**src/rtl/imm_extend_stage_pkg.sv**
```systemverilog
// Shared definitions for the immediate-extension pipeline stage:
// extension mode encodings and skid-FIFO geometry.
package imm_extend_stage_pkg;

  localparam int unsigned MODE_W     = 3;
  localparam int unsigned FIFO_DEPTH = 2;

  typedef enum logic [MODE_W-1:0] {
    MODE_SEXT   = 3'd0,
    MODE_ZEXT   = 3'd1,
    MODE_UPPER  = 3'd2,
    MODE_BRANCH = 3'd3
  } imm_mode_e;

endpackage

```
**src/rtl/imm_extend_stage_core.sv**
```systemverilog
// Combinational immediate extension: sign/zero extend, upper placement and
// branch-offset scaling; illegal modes fall back to sign extension with err.
module imm_ext_core
  import imm_extend_stage_pkg::*;
#(
  parameter int unsigned IN_W  = 16,
  parameter int unsigned OUT_W = 32
) (
  input  logic [IN_W-1:0]   imm,
  input  logic [MODE_W-1:0] mode,
  output logic [OUT_W-1:0]  ext,
  output logic              err
);

  localparam int unsigned PAD_W = OUT_W - IN_W;

  logic [OUT_W-1:0] sext;
  logic [OUT_W-1:0] zext;
  logic [OUT_W-1:0] upper;
  logic [OUT_W-1:0] branch;

  assign sext   = {{PAD_W{imm[IN_W-1]}}, imm};
  assign zext   = {{PAD_W{1'b0}}, imm};
  assign upper  = {imm, {PAD_W{1'b0}}};
  assign branch = {sext[OUT_W-3:0], 2'b00};

  always_comb begin
    ext = sext;
    err = 1'b0;
    case (mode)
      MODE_SEXT:   ext = sext;
      MODE_ZEXT:   ext = zext;
      MODE_UPPER:  ext = upper;
      MODE_BRANCH: ext = branch;
      default:     err = 1'b1;
    endcase
  end

endmodule

```
**src/rtl/imm_extend_stage.sv**
```systemverilog
// Immediate-extension pipeline stage: extends at the input and buffers the
// result, tag and error flag in a 2-entry skid FIFO with registered outputs.
module imm_extend_stage
  import imm_extend_stage_pkg::*;
#(
  parameter int unsigned IN_W  = 16,
  parameter int unsigned OUT_W = 32,
  parameter int unsigned TAG_W = 5
) (
  input  logic              clk,
  input  logic              rst_n,
  input  logic              in_valid,
  output logic              in_ready,
  input  logic [IN_W-1:0]   in_imm,
  input  logic [MODE_W-1:0] in_mode,
  input  logic [TAG_W-1:0]  in_tag,
  input  logic              flush,
  output logic              out_valid,
  input  logic              out_ready,
  output logic [OUT_W-1:0]  out_imm,
  output logic [TAG_W-1:0]  out_tag,
  output logic              out_err
);

  if (OUT_W < IN_W + 2) begin : g_width_check
    $error("imm_extend_stage: OUT_W must be at least IN_W+2");
  end

  typedef struct packed {
    logic [OUT_W-1:0] imm;
    logic [TAG_W-1:0] tag;
    logic             err;
  } entry_t;

  entry_t     mem [FIFO_DEPTH];
  logic       wr_ptr;
  logic       rd_ptr;
  logic [1:0] count;

  entry_t           in_entry;
  logic [OUT_W-1:0] ext_imm;
  logic             ext_err;

  logic       accept;
  logic       deliver;
  logic       wr_ptr_next;
  logic       rd_ptr_next;
  logic [1:0] count_next;
  entry_t     head_next;

  imm_ext_core #(
    .IN_W (IN_W),
    .OUT_W(OUT_W)
  ) u_core (
    .imm (in_imm),
    .mode(in_mode),
    .ext (ext_imm),
    .err (ext_err)
  );

  assign in_entry = '{imm: ext_imm, tag: in_tag, err: ext_err};

  // The output registers are preloaded with the entry that becomes the head
  // after this edge; it bypasses from the input when that slot is being written.
  always_comb begin
    accept      = in_valid && in_ready && !flush;
    deliver     = out_valid && out_ready && !flush;
    wr_ptr_next = wr_ptr ^ accept;
    rd_ptr_next = rd_ptr ^ deliver;
    count_next  = count + {1'b0, accept} - {1'b0, deliver};
    head_next   = mem[rd_ptr_next];
    if (accept && (rd_ptr_next == wr_ptr)) begin
      head_next = in_entry;
    end
  end

  always_ff @(posedge clk or negedge rst_n) begin
    if (!rst_n) begin
      for (int unsigned i = 0; i < FIFO_DEPTH; i++) begin
        mem[i] <= '0;
      end
      wr_ptr    <= 1'b0;
      rd_ptr    <= 1'b0;
      count     <= '0;
      out_valid <= 1'b0;
      in_ready  <= 1'b0;
      out_imm   <= '0;
      out_tag   <= '0;
      out_err   <= 1'b0;
    end else if (flush) begin
      wr_ptr    <= 1'b0;
      rd_ptr    <= 1'b0;
      count     <= '0;
      out_valid <= 1'b0;
      in_ready  <= 1'b1;
    end else begin
      if (accept) begin
        mem[wr_ptr] <= in_entry;
      end
      wr_ptr    <= wr_ptr_next;
      rd_ptr    <= rd_ptr_next;
      count     <= count_next;
      out_valid <= (count_next != '0);
      in_ready  <= (count_next != 2'd2);
      if (count_next != '0) begin
        out_imm <= head_next.imm;
        out_tag <= head_next.tag;
        out_err <= head_next.err;
      end
    end
  end

endmodule

```
**config.mk**
```make
export PLATFORM = ihp-sg13g2
export DESIGN_NAME = imm_extend_stage
export DESIGN_NICKNAME = d
export VERILOG_FILES = /design/src/rtl/imm_extend_stage_pkg.sv /design/src/rtl/imm_extend_stage_core.sv /design/src/rtl/imm_extend_stage.sv
export SDC_FILE = /design/constraint.sdc
export NUM_CORES = 1
export LEC_CHECK = 0
export ABC_AREA = 0
export CAP_MARGIN = 0
export CORE_ASPECT_RATIO = 1.2
export CORE_MARGIN = 22
export CORE_UTILIZATION = 56
export CTS_BUF_LIST = sg13g2_buf_16
export DETAILED_ROUTE_END_ITERATION = 7
export DONT_BUFFER_PORTS = 1
export PLACE_DENSITY = 0.81
export SYNTH_ARGS = -nofsm -noshare
export SYNTH_HDL_FRONTEND = slang
export SYNTH_SLANG_ARGS = --single-unit
```
**constraint.sdc**
```tcl
create_clock -name clk -period 1.5 [get_ports clk]
set_input_delay 0.075 -clock clk [delete_from_list [all_inputs] [get_ports clk]]
set_output_delay 0.075 -clock clk [all_outputs]
set_load 0.01 [all_outputs]
```
Word-level counts from Yosys, hierarchy flattened
Index checks and enable logic that the tools add are counted.
Storage, ports and cells
  bits of input ports: 29
  flip-flop bits (word level): 120
Cells by class
  eq/ne operators: 5
  reductions and logical operators: 12
  order comparisons: 3
  bitwise logic cells: 5
  $add $sub $neg: 2
  multiplexer cells: 14
Operator list (count)
  $mux W38: 5
  $pmux W32 S3: 1
  $bwmux W76: 1
  $demux W38 S1: 1
  $eq A3 B2 Y1 const B: 2
  $logic_and A1 B1 Y1: 6
  $mux W1: 5
  $ge A2 B2 Y1 const B: 2
  $not A1 Y2: 2
  $reduce_and A2 Y1: 2
  $reduce_or A4 Y1: 1
  $eq A3 B1 Y1 const B: 1
  $logic_not A3 Y1: 1
  $add A2 B1 Y2: 1
  $lt A2 B1 Y1 const B: 1
  $mux W2: 1
  $ne A2 B2 Y1 const B: 1
  $reduce_bool A2 Y1: 1
  $sub A2 B1 Y2: 1
  $xor A1 B1 Y1: 2
  $eq A1 B1 Y1: 1
  $logic_not A1 Y1: 1
  $not A1 Y1: 1

Depth between registers and ports, before layout
Gate-level depths: netlist of the first run.
  depth after elaboration: 8
  gate-level depth with buffers: 10
  mapped depth without buffers: 6

Hierarchy
From an unflattened synthesis of the first run, not the netlist that was laid out.
Unflattened totals
  cell total of the unflattened synthesis: 684
  area total of the unflattened synthesis: 13156.2 µm²
Modules (own cells, without submodules)
  imm_extend_stage: times used 1, cells an instance 590, area an instance 12337.9 µm²
  imm_ext_core: times used 1, cells an instance 94, area an instance 818.3 µm²

Worst setup path after synthesis of the first run
Ideal clock, no wire load.
  path type: register to register
  start: register out_valid
  end: register out_imm[16]
  setup slack: 292 ps
  stages on the path, launching flop included: 7
  data required time: 1362 ps
  library setup time: 138 ps
  arrival: 1070 ps
  path buffers: 1
  path through: dfrbpq_1 > nand3b_1 > xor2_1 > buf_8 > o21ai_1 > a21o_1 > a221oi_1
Between the ends
  word-level cells in the longest chain between the ends: 8
  elaborated cells on any way between the ends: 13
  classes of those cells: 1 x add/sub; 1 x eq/ne; 4 x mux; 2 x bitwise; 5 x reduce/logical
RTL lines
  from (decl): RTL line imm_extend_stage.sv:18  | output logic out_valid,
  from (signal assigned): RTL line imm_extend_stage.sv:103  | out_valid <= (count_next != '0);
  $logic_and A1 B1 Y1 (*) (2 in a row): RTL line imm_extend_stage.sv:67  | deliver = out_valid && out_ready && !flush;
  $xor A1 B1 Y1: RTL line imm_extend_stage.sv:69  | rd_ptr_next = rd_ptr ^ deliver;
  $not A1 Y2 (implied by the code): RTL line imm_extend_stage.sv:71  | head_next = mem[rd_ptr_next];
  $mux W38 (implied by the code) (3 in a row): RTL line imm_extend_stage.sv:71
  $mux W38: RTL line imm_extend_stage.sv:72  | if (accept && (rd_ptr_next == wr_ptr)) begin
  to (signal assigned): RTL line imm_extend_stage.sv:106  | out_imm <= head_next.imm;
  to (decl): RTL line imm_extend_stage.sv:20  | output logic [OUT_W-1:0] out_imm,
Every way passes the cells marked *; elsewhere a longest branch is shown, timed or not. The select of a mux whose other input is x is not followed.
A chain may end at the register's enable or synchronous reset.

Worst setup path in the final report of the first run
  start: register out_valid
  end: register out_tag[3]
Between the ends
  word-level cells in the longest chain between the ends: 8
  elaborated cells on any way between the ends: 13
  classes of those cells: 1 x add/sub; 1 x eq/ne; 4 x mux; 2 x bitwise; 5 x reduce/logical
RTL lines
  $logic_and A1 B1 Y1 (*) (2 in a row): RTL line imm_extend_stage.sv:67
  $xor A1 B1 Y1: RTL line imm_extend_stage.sv:69
  $not A1 Y2 (implied by the code): RTL line imm_extend_stage.sv:71
  $mux W38 (implied by the code) (3 in a row): RTL line imm_extend_stage.sv:71
  $mux W38: RTL line imm_extend_stage.sv:72
  to (signal assigned): RTL line imm_extend_stage.sv:107  | out_tag <= head_next.tag;
  to (decl): RTL line imm_extend_stage.sv:21  | output logic [TAG_W-1:0] out_tag,
Marked as above.

==> flow_summary_export.csv, run 1 <==
group,metric,value,unit
status,status,"finished with violations",
status,violations,"max-fanout violations",
routing,wirelength,26100,um
power,power.density,1050,nW/um^2
final_layout,n_antenna_cell,0,
synthesis,yosys.cell_types.count,30,
power,p_leak,548,nW
worst_setup_path,end_kind,"flip-flop",
clocking,clkTransAtPathRegs,0.02,ns
clocking,clk_latency,0.29,ns
synthesis,syn_nets,752,
sta,fin_crit_sh,96.5,%
clocking,tritoncts,"built",
routing,ant_nets,0,
sta,max_slew_margin,72.4,%
place,io_buffer_count,0,
synthesis,syn-cell-area,12100,sq um
worst_setup_path,crit_type,"flip-flop to flip-flop",
worst_setup_path,crit_end,"out_tag[3]$_DFFE_PN0P_",
worst_hold_path,hold_path.class,"primary input to asynchronous set/reset pin",
clocking,htree_levels,5,
floorplanning,die_h,205,um
sta,fmax,0.691,GHz
sta,hold_violations,0,
floorplanning,dieArea,36600,sq um
worst_setup_path,setup.worst_path.start,"out_valid$_DFF_PN0_",
sta,tns,0,ns
worst_setup_path,required,1.67,ns
sta,finalSetupViolCount,0,
place,dp_hpwl,17900,um
final_layout,drive_above_1_share,11.3,%
floorplanning,rows,42,
sta,whs,0.0391,ns
worst_setup_path,worstRegToRegCells,7,
final_layout,seqCellArea,5880,sq um
synthesis,yosysWarnings,1,
synthesis,synthFlopType,"dfrbpq_1",
sta,drv_fanout,5,
floorplanning,initial_core_util,57.0,%
final_layout,multi_input_area,5200,sq um
power,max-vdd-ir-drop,15.5,mV
routing,dr.pass1.iters,4,
floorplanning,die_x,178,um
sta,finalClockSkew,0.0170,ns
sta,slew_violations,0,
global_route,grt_max_degree,121,
run,cap_viol_max_count,0,
global_route,grt-ovfl-total,0,
final_layout,final_nets,856,
power,report.power.total,15.5,mW
global_route,grtUsageTotal,9.57,%
worst_setup_path,r2r_setup_slack,0.05,ns
final_layout,num-fill-cells,912,
final_layout,syn_to_final_growth,21.2,%
routing,drtIter0Drc,459,
sta,tightest_slew,0.692,ns
synthesis,synth_area_per_cell,16.8,sq um
synthesis,postSynthCellCount,723,
worst_setup_path,worst-endpoint-arrival,1.62,ns
sta,fin_crit,1.45,ns
place,dpl.cell_count,760,
global_route,grt_pass1_wl,40200,um
floorplanning,pin_count,69,
worst_setup_path,reg2reg_to,"out_tag[3]$_DFFE_PN0P_",
clocking,clockBufferDepth,3,
worst_setup_path,reg2reg_from,"out_valid$_DFF_PN0_",
clocking,cts_sinks,120,
place,gp_congestion,0.548,
synthesis,ys_seq_area_share,48.5,%
floorplanning,core_area,21300,sq um
global_route,antenna_found_initial,0,
routing,drc,0,
worst_setup_path,start_kind,"flip-flop",
routing,wire_per_inst,31.3,um
floorplanning,nWellTaps,0,
routing,viasPerCell,7.17,
clocking,numCtsBuffers,49,
clocking,root_buffer,"buf_16",
routing,routed-via-count,5972,
synthesis,synth.ff_latch_count,120,
global_route,first_global_vias,5740,
final_layout,fin_cells,833,
worst_setup_path,cp_max_fo,6,
through the flow:
step | setup WS, ns | utilization (%) | area (sq um)
2_1_floorplan | 0.292 | - | 12100
3_3_place_gp | 0.132 | 57.1 | 12100
3_5_place_dp | 0.0639 | 57.1 | 12100
4_1_cts | 0.0395 | 68.5 | 14600
5_1_grt | -0.000476 | 69.2 | 14700
6_report | 0.0527 | 69.2 | 14700
Yosys cell counts (all sizes together), types with 6 or more instances:
library cell / count / share of area (%)
dfrbpq: 120 / 48
a21oi: 114 / 8.7
nor2: 81 / 4.9
o21ai: 78 / 5.8
buf: 67 / 7.2
nand2: 52 / 3.2
mux2: 46 / 6.9
a221oi: 38 / 4.5
inv: 31 / 1.5
a21o: 23 / 2.4
nor3: 16 / 1.2
a22oi: 15 / 1.3
nand2b: 11 / 1.0
nand3: 10 / 0.75
xnor2: 6 / 0.72
power by group:
part	internal, mW	switching (mW)	total [mW]
sequential	6.13	0.752	6.88
clock	4.74	1.50	6.24
combinational	1.09	1.24	2.33
total	12.0	3.49	15.5
cell families after synthesis:
logic type,Yosys count,synth area share [%]
AO/OA/AOI/OAI,268,22.8
AND/OR/NAND/NOR,182,12.1
flip-flops,120,48.5
buffers and inverters,98,8.65
multiplexers,46,6.88
XOR/XNOR,9,1.08
what timing repair did:
item                       4_1_cts  5_1_grt
setup endpoints to repair        0       38
hold endpoints to repair        69       60
hold buffers                    10        4
gates resized for setup          0        7
setup buffers                    0        2
worst max-delay path: stages (launching register included):
cell and delay (ns):
dfrbpq_1 0.20, nand2_2 0.10, buf_1 0.13, xnor2_1 0.18, nand2_1 0.27, o21ai_1 0.21
a221oi_1 0.12, a21o_1 0.13
worst min path at each step:
stage	endpoint	slack, ns	from	depth (start not counted)
global route	out_imm[23]$_DFFE_PN0P_	0.006	rst_n	1
global placement	count[0]$_DFF_PN0_	0.14	flush	1
detailed placement	wr_ptr$_DFF_PN0_	0.14	flush	1
floorplan	count[0]$_DFF_PN0_	0.17	rst_n	0
CTS	mem[10]$_DFFE_PN0P_	-0.05	rst_n	0
finish	out_imm[30]$_DFFE_PN0P_	0.04	rst_n	1
flip-flops by register name, summed over array words and instances (netlist names):
signal,cells
out_err,1
out_valid,1
rd_ptr,1
in_ready,1
mem,76
wr_ptr,1
out_tag,5
count,2
out_imm,32
cell usage in the layout (no fill, tap or decap):
cell / synthesis / layout
buf_2: 21 / 20
inv_1: 29 / 37
buf_16: 1 / 50
nor2b_1: 3 / 3
buf_1: 16 / 76
and2_2: 0 / 1
nor3_1: 16 / 16
and3_1: 1 / 1
nand2_1: 50 / 50
xor2_1: 3 / 3
o21ai_1: 78 / 78
inv_2: 1 / 1
a221oi_1: 38 / 38
buf_8: 11 / 5
inv_4: 1 / 1
xnor2_1: 6 / 6
mux2_1: 46 / 46
a21o_1: 23 / 23
a21oi_1: 111 / 111
nor2_2: 2 / 2
nand2b_1: 7 / 7
nand2_2: 2 / 2
dlygate4sd3_1: 0 / 13
a22oi_1: 15 / 15
nand3_1: 10 / 10
dfrbpq_1: 120 / 120
nor2_1: 79 / 79
a21oi_2: 3 / 3
and2_1: 3 / 2
nand2b_2: 4 / 4
nand3b_1: 5 / 5
buf_4: 18 / 5
routing by layer:
metal,share of wire [%],track usage [%],up-vias,wire length [um]
Metal1,-,-,2876,-
Metal4,5.1,0.136,6,1340
Metal3,44,14.5,277,11500
Metal2,51,24.8,2813,13200
Metal5,0.18,0,-,48
layout make-up:
| type | count | share of cell area [%] |
|---|---|---|
| sequential | 120 | 40.0 |
| inverter | 31 | 1.20 |
| multi-input combinational | 505 | 35.4 |
| timing repair buffer | 120 | 8.03 |
| clock inverter | 8 | 0.296 |
| clock buffer | 49 | 15.1 |
Note: power is estimated with default switching activity, not from simulation.
==> inputs of run 2 (changes only) <==
--- a/config.mk
+++ b/config.mk
@@ -6,14 +6,14 @@
 export NUM_CORES = 1
 export LEC_CHECK = 0
 export ABC_AREA = 0
+export BUFFER_PORTS_ARGS = -buffer_cell sg13g2_buf_2
 export CAP_MARGIN = 0
 export CORE_ASPECT_RATIO = 1.2
 export CORE_MARGIN = 22
 export CORE_UTILIZATION = 56
 export CTS_BUF_LIST = sg13g2_buf_16
 export DETAILED_ROUTE_END_ITERATION = 7
-export DONT_BUFFER_PORTS = 1
-export PLACE_DENSITY = 0.81
+export PLACE_DENSITY = 0.85
 export SYNTH_ARGS = -nofsm -noshare
 export SYNTH_HDL_FRONTEND = slang
 export SYNTH_SLANG_ARGS = --single-unit
==> flow_summary_export.csv, run 2 (same netlist as run 1, synthesis figures left out) <==
group,metric,value,unit
worst_setup_path,cp_max_fo,8,
global_route,first_global_vias,6199,
final_layout,regMostFlops,"mem",
sta,fin_crit,1.46,ns
routing,wl_metal2,13700,um
power,max-vdd-ir-drop,12.6,mV
floorplanning,nWellTaps,0,
worst_setup_path,crit_type,"flip-flop to flip-flop",
routing,wire_per_inst,28.7,um
global_route,grtUsageTotal,9.79,%
global_route,grt_pass1_wl,41500,um
run,cap_viol_max_count,0,
place,io_buffer_count,68,
clocking,clkTransAtPathRegs,0.02,ns
sta,fin_crit_sh,97.4,%
routing,routed-via-count,6329,
sta,drv_fanout,1,
floorplanning,core_area,21300,sq um
worst_setup_path,start_kind,"flip-flop",
final_layout,n_antenna_cell,0,
final_layout,top_regs,"mem (76), out_imm (32), out_tag (5)",
final_layout,fin_util,72.5,%
worst_setup_path,end_kind,"flip-flop",
routing,dr.pass1.iters,4,
final_layout,num-fill-cells,855,
sta,finalSetupViolCount,0,
routing,drtIter0Drc,406,
sta,tightest_slew,0.475,ns
final_layout,layout_commonest_cell,"dfrbpq_1",
power,power.density,1030,nW/um^2
place,dp_hpwl,19200,um
final_layout,layout_common_cells,"dfrbpq_1, buf_1, a21oi_1, buf_2, o21ai_1",
clocking,root_buffer,"buf_16",
place,gp_congestion,0.541,
routing,metal4_length,1430,um
global_route,antenna_found_initial,0,
sta,hold_violations,0,
place,dpl.cell_count,867,
worst_hold_path,hold_path.class,"primary input to flip-flop",
routing,drc,0,
floorplanning,initial_core_util,57.0,%
clocking,numCtsBuffers,49,
floorplanning,dieArea,36600,sq um
clocking,htree_levels,5,
power,p_leak,518,nW
final_layout,drive_above_1_share,17.9,%
clocking,clockBufferDepth,3,
floorplanning,die_x,178,um
final_layout,fin_cells,934,
routing,wirelength,26800,um
clocking,cts_sinks,120,
floorplanning,pin_count,69,
final_layout,final_nets,957,
sta,max_slew_margin,81.1,%
sta,whs,0.0234,ns
final_layout,syn_to_final_growth,27.0,%
sta,slew_violations,0,
global_route,grt_max_degree,17,
floorplanning,die_h,205,um
clocking,tritoncts,"built",
final_layout,largest_reg_flops,76,
sta,finalClockSkew,0.00476,ns
global_route,grt-ovfl-total,0,
worst_setup_path,worst-endpoint-arrival,1.62,ns
routing,ant_nets,0,
clocking,clk_latency,0.28,ns
status,status,"finished with violations",
sta,fmax,0.685,GHz
routing,viasPerCell,6.78,
routing,wl_metal3,11700,um
floorplanning,rows,42,
status,violations,"max-fanout violations",
worst_setup_path,required,1.66,ns
-- run 2: changes by cell type in the layout (fill, tap and decap cells not counted), moves of 2 or more --
cell	change
dlygate4sd3_1	-11
nor2_1	-2
buf_1	+40
nor2_2	+2
buf_2	+77
buf_4	-3
-- run 2: stage by stage --
stage	TNS [ns]	instance area, sq um	setup WS (ns)	power (mW)
global route	-0.0330	15400	-0.0296	16.4
floorplan	0	12100	0.292	8.36
finish	0	15400	0.0392	15.9
CTS	0	15300	0.0126	15.8
detailed placement	0	13000	0.00818	9.46
global placement	0	13000	0.146	9.27
-- run 2: final cells by class --
class / instances / area (sq um) / area share [%]
repair buffers: 221 / 1880 / 12.2
inverters: 31 / 176 / 1.14
clock inverters: 8 / 43.5 / 0.283
flip-flops and latches: 120 / 5880 / 38.2
multi-input cells: 505 / 5210 / 33.8
clock buffers: 49 / 2220 / 14.4
-- run 2: report_power, final --
group	switching, mW	internal (mW)
logic	1.54	1.33
clock network	1.58	4.74
registers	0.552	6.12
-- run 2: worst paths after layout --
check                                         from                      end  slack, ns  cells after the start
min                                      in_tag[4]      mem[43]$_DFFE_PN0P_       0.02                      2
min reg2reg                out_imm[28]$_DFFE_PN0P_  out_imm[28]$_DFFE_PN0P_       0.28                      2
max                            out_valid$_DFF_PN0_   out_tag[0]$_DFFE_PN0P_       0.04                      7
max reg2reg                    out_valid$_DFF_PN0_   out_tag[0]$_DFFE_PN0P_       0.04                      7
min in group asynchronous                    rst_n      mem[12]$_DFFE_PN0P_       0.07                      1
max in group asynchronous                    rst_n      mem[42]$_DFFE_PN0P_       0.89                      3
-- run 2: critical path: stages, from the launching register on --
cell      delay [ns]
dfrbpq_1        0.22
nand3b_1        0.16
xnor2_1         0.18
buf_2           0.18
buf_1           0.17
a21oi_1         0.11
a221oi_1        0.20
a21o_1          0.12
-- run 2: metal layers --
metal   track usage, %  part of all wire (%)  vias up
Metal1               -                     -     3075
Metal2            25.2                    51     2968
Metal3            15.0                    44      286
Metal4          0.0865                   5.3        0
Metal5               0                     0        -
-- run 2: repair_timing --
item / in CTS / in global routing
pin swaps: 0 / 5
endpoints found under the setup margin: 1 / 29
setup buffers: 0 / 8
hold buffers: 2 / 0
hold endpoints to repair: 2 / 0
gates resized for setup: 1 / 14
==> inputs of run 3 (changes only) <==
--- a/config.mk
+++ b/config.mk
@@ -8,12 +8,12 @@
 export ABC_AREA = 0
 export BUFFER_PORTS_ARGS = -buffer_cell sg13g2_buf_2
 export CAP_MARGIN = 0
-export CORE_ASPECT_RATIO = 1.2
+export CORE_ASPECT_RATIO = 0.5
 export CORE_MARGIN = 22
-export CORE_UTILIZATION = 56
+export CORE_UTILIZATION = 30
 export CTS_BUF_LIST = sg13g2_buf_16
 export DETAILED_ROUTE_END_ITERATION = 7
-export PLACE_DENSITY = 0.85
+export PLACE_DENSITY = 0.53
 export SYNTH_ARGS = -nofsm -noshare
 export SYNTH_HDL_FRONTEND = slang
 export SYNTH_SLANG_ARGS = --single-unit
==> flow_summary_export.csv, run 3 (same netlist as run 1, synthesis figures left out) <==
group,metric,value,unit
place,gp_congestion,0.470,
clocking,htree_levels,5,
power,sw_frac_of_total,22.1,%
power,p_int,12.2,mW
power,power.density,1000,nW/um^2
worst_hold_path,hold_depth,4,
sta,fin_crit_sh,93.8,%
power,clkPwrFrac,39.9,%
power,power.switching,3.48,mW
worst_setup_path,worstPathCellList,"nand3b_1, xnor2_1, buf_8, buf_8, buf_1, a21oi_1, a221oi_1, mux2_1",
sta,slew_violations,0,
floorplanning,nWellTaps,0,
power,comb_power_share,18.1,%
worst_setup_path,critical_path_buf_inv_count,3,
run,cap_viol_max_count,0,
global_route,grt_pass1_wl,42000,um
power,p_leak,1620,nW
worst_setup_path,setup.worst_path.start,"out_valid$_DFF_PN0_",
worst_setup_path,cp_top_family,"buffers and inverters",
status,status,"finished with violations",
routing,wirelength,26700,um
final_layout,n_antenna_cell,0,
final_layout,regMostFlops,"mem",
floorplanning,pin_count,69,
routing,top_layer,"Metal4",
sta,fmax,0.711,GHz
place,dp_hpwl,20600,um
worst_setup_path,end_kind,"flip-flop",
worst_setup_path,reg2reg_to,"out_imm[9]$_DFFE_PN0P_",
global_route,grt_max_degree,17,
routing,ant_nets,0,
clocking,clockBufferDepth,3,
routing,dr.pass1.iters,4,
clocking,root_buffer,"buf_16",
final_layout,layout_common_cells,"dfrbpq_1, buf_1, a21oi_1, buf_2",
floorplanning,rows,37,
worst_setup_path,cp_max_fo,7,
final_layout,syn_to_final_growth,29.1,%
sta,tightest_slew,0.412,ns
place,pre_cts_slack,0.0570,ns
sta,finalClockSkew,0.00452,ns
worst_setup_path,start_kind,"flip-flop",
clocking,numCtsBuffers,49,
final_layout,layout_commonest_cell,"dfrbpq_1",
global_route,first_global_vias,6175,
floorplanning,die_x,328,um
worst_setup_path,crit_slowest_cell,"a221oi_1",
floorplanning,die_h,186,um
status,violations,"max-fanout violations",
final_layout,top_regs,"mem (76), out_imm (32), out_tag (5)",
floorplanning,core_area,39700,sq um
worst_hold_path,hold_path.class,"primary input to flip-flop",
worst_setup_path,reg2reg_from,"out_valid$_DFF_PN0_",
routing,viasPerCell,6.31,
routing,routed-via-count,5936,
clocking,clkTransAtPathRegs,0.02,ns
clocking,clk_latency,0.29,ns
worst_setup_path,slowest_delay,0.21,ns
sta,drv_fanout,1,
routing,drtIter0Drc,323,
worst_setup_path,cp_common_cell,"buf_8",
worst_setup_path,r2r_setup_slack,0.09,ns
sta,layout_setup_ws,0.0931,ns
floorplanning,initial_core_util,30.5,%
routing,drc,0,
routing,metal4_length,270,um
final_layout,drive_above_1_share,18.4,%
floorplanning,dieArea,61100,sq um
final_layout,fin_util,39.4,%
sta,max_slew_margin,83.6,%
sta,tns,0,ns
clocking,tritoncts,"built",
routing,wl_metal3,12000,um
clocking,cts_sinks,120,
sta,finalSetupViolCount,0,
sta,fin_crit,1.41,ns
power,report.power.total,15.7,mW
worst_hold_path,min_from,"in_valid",
power,max-vdd-ir-drop,13.7,mV
global_route,grt-ovfl-total,0,
place,io_buffer_count,68,
sta,hold_violations,0,
worst_setup_path,worstRegToRegCells,8,
global_route,antenna_found_initial,0,
routing,wire_per_inst,28.5,um
worst_hold_path,holdPathEnd,"in_ready$_DFF_PN0_",
worst_setup_path,required,1.67,ns
final_layout,final_nets,963,
global_route,grtUsageTotal,5.90,%
worst_setup_path,worst-endpoint-arrival,1.57,ns
worst_setup_path,crit_type,"flip-flop to flip-flop",
final_layout,largest_reg_flops,76,
routing,wl_metal2,14500,um
power,pwr-share-seq,42.0,%
-- run 3: cell count changes in the layout (fill, tap and decap cells not counted), moves of 2 or more --
cell	before	now
dlygate4sd3_1	2	5
buf_2	97	92
buf_1	116	114
buf_8	4	13
-- run 3: layout make-up --
class                           instances  area (sq um)
Clock buffer                           49          2220
Inverter                               31           176
Clock inverter                          8          43.5
Timing Repair Buffer                  227          2120
Fill cell                            2487         24100
Sequential cell                       120          5880
Multi-Input combinational cell        505          5210
-- run 3: power by group through the flow --
stage | sequential, mW | combinational [mW] | clock [mW]
2_1_floorplan | 6.60 | 1.76 | 0
3_3_place_gp | 6.62 | 2.81 | 0
3_5_place_dp | 6.64 | 2.85 | 0
4_1_cts | 6.62 | 2.88 | 6.32
5_1_grt | 6.72 | 3.22 | 6.50
6_report | 6.61 | 2.84 | 6.27
-- run 3: worst max-delay path by stage --
stage                                          to  slack, ns  cells past startpoint
after floorplan           out_imm[16]$_DFFE_PN0P_       0.29                      6
after global placement    out_imm[21]$_DFFE_PN0P_       0.07                      9
after detailed placement  out_imm[23]$_DFFE_PN0P_       0.06                      9
after CTS                 out_imm[23]$_DFFE_PN0P_       0.03                      9
after global routing       out_tag[1]$_DFFE_PN0P_      -0.01                      7
final                      out_imm[9]$_DFFE_PN0P_       0.09                      8
-- run 3: what timing repair did --
action	in CTS	in global routing
gates resized for setup	0	8
setup endpoints to repair	0	18
hold buffers	5	0
hold endpoints to repair	10	0
setup buffers	0	3
-- run 3: metrics by stage --
stage | hold slack (ns) | instances | area [sq um]
floorplan | 0.172 | 723 | 12100
global placement | 0.272 | 875 | 13300
detailed placement | 0.276 | 875 | 13300
CTS | 0.0546 | 937 | 15600
global route | 0.0767 | 940 | 15700
finish | 0.0902 | 940 | 15700
-- run 3: layer usage --
metal,track usage (%),vias to the layer above
Metal4,0,0
Metal2,14.7,2769
Metal5,0,-
Metal1,-,3096
Metal3,9.50,71
-- run 3: worst reg2reg max path, stage by stage, from the launching register on --
cell	delay, ns
dfrbpq_2	0.20
nand3b_1	0.14
xnor2_1	0.15
buf_8	0.12
buf_8	0.08
buf_1	0.15
a21oi_1	0.11
a221oi_1	0.21
mux2_1	0.14
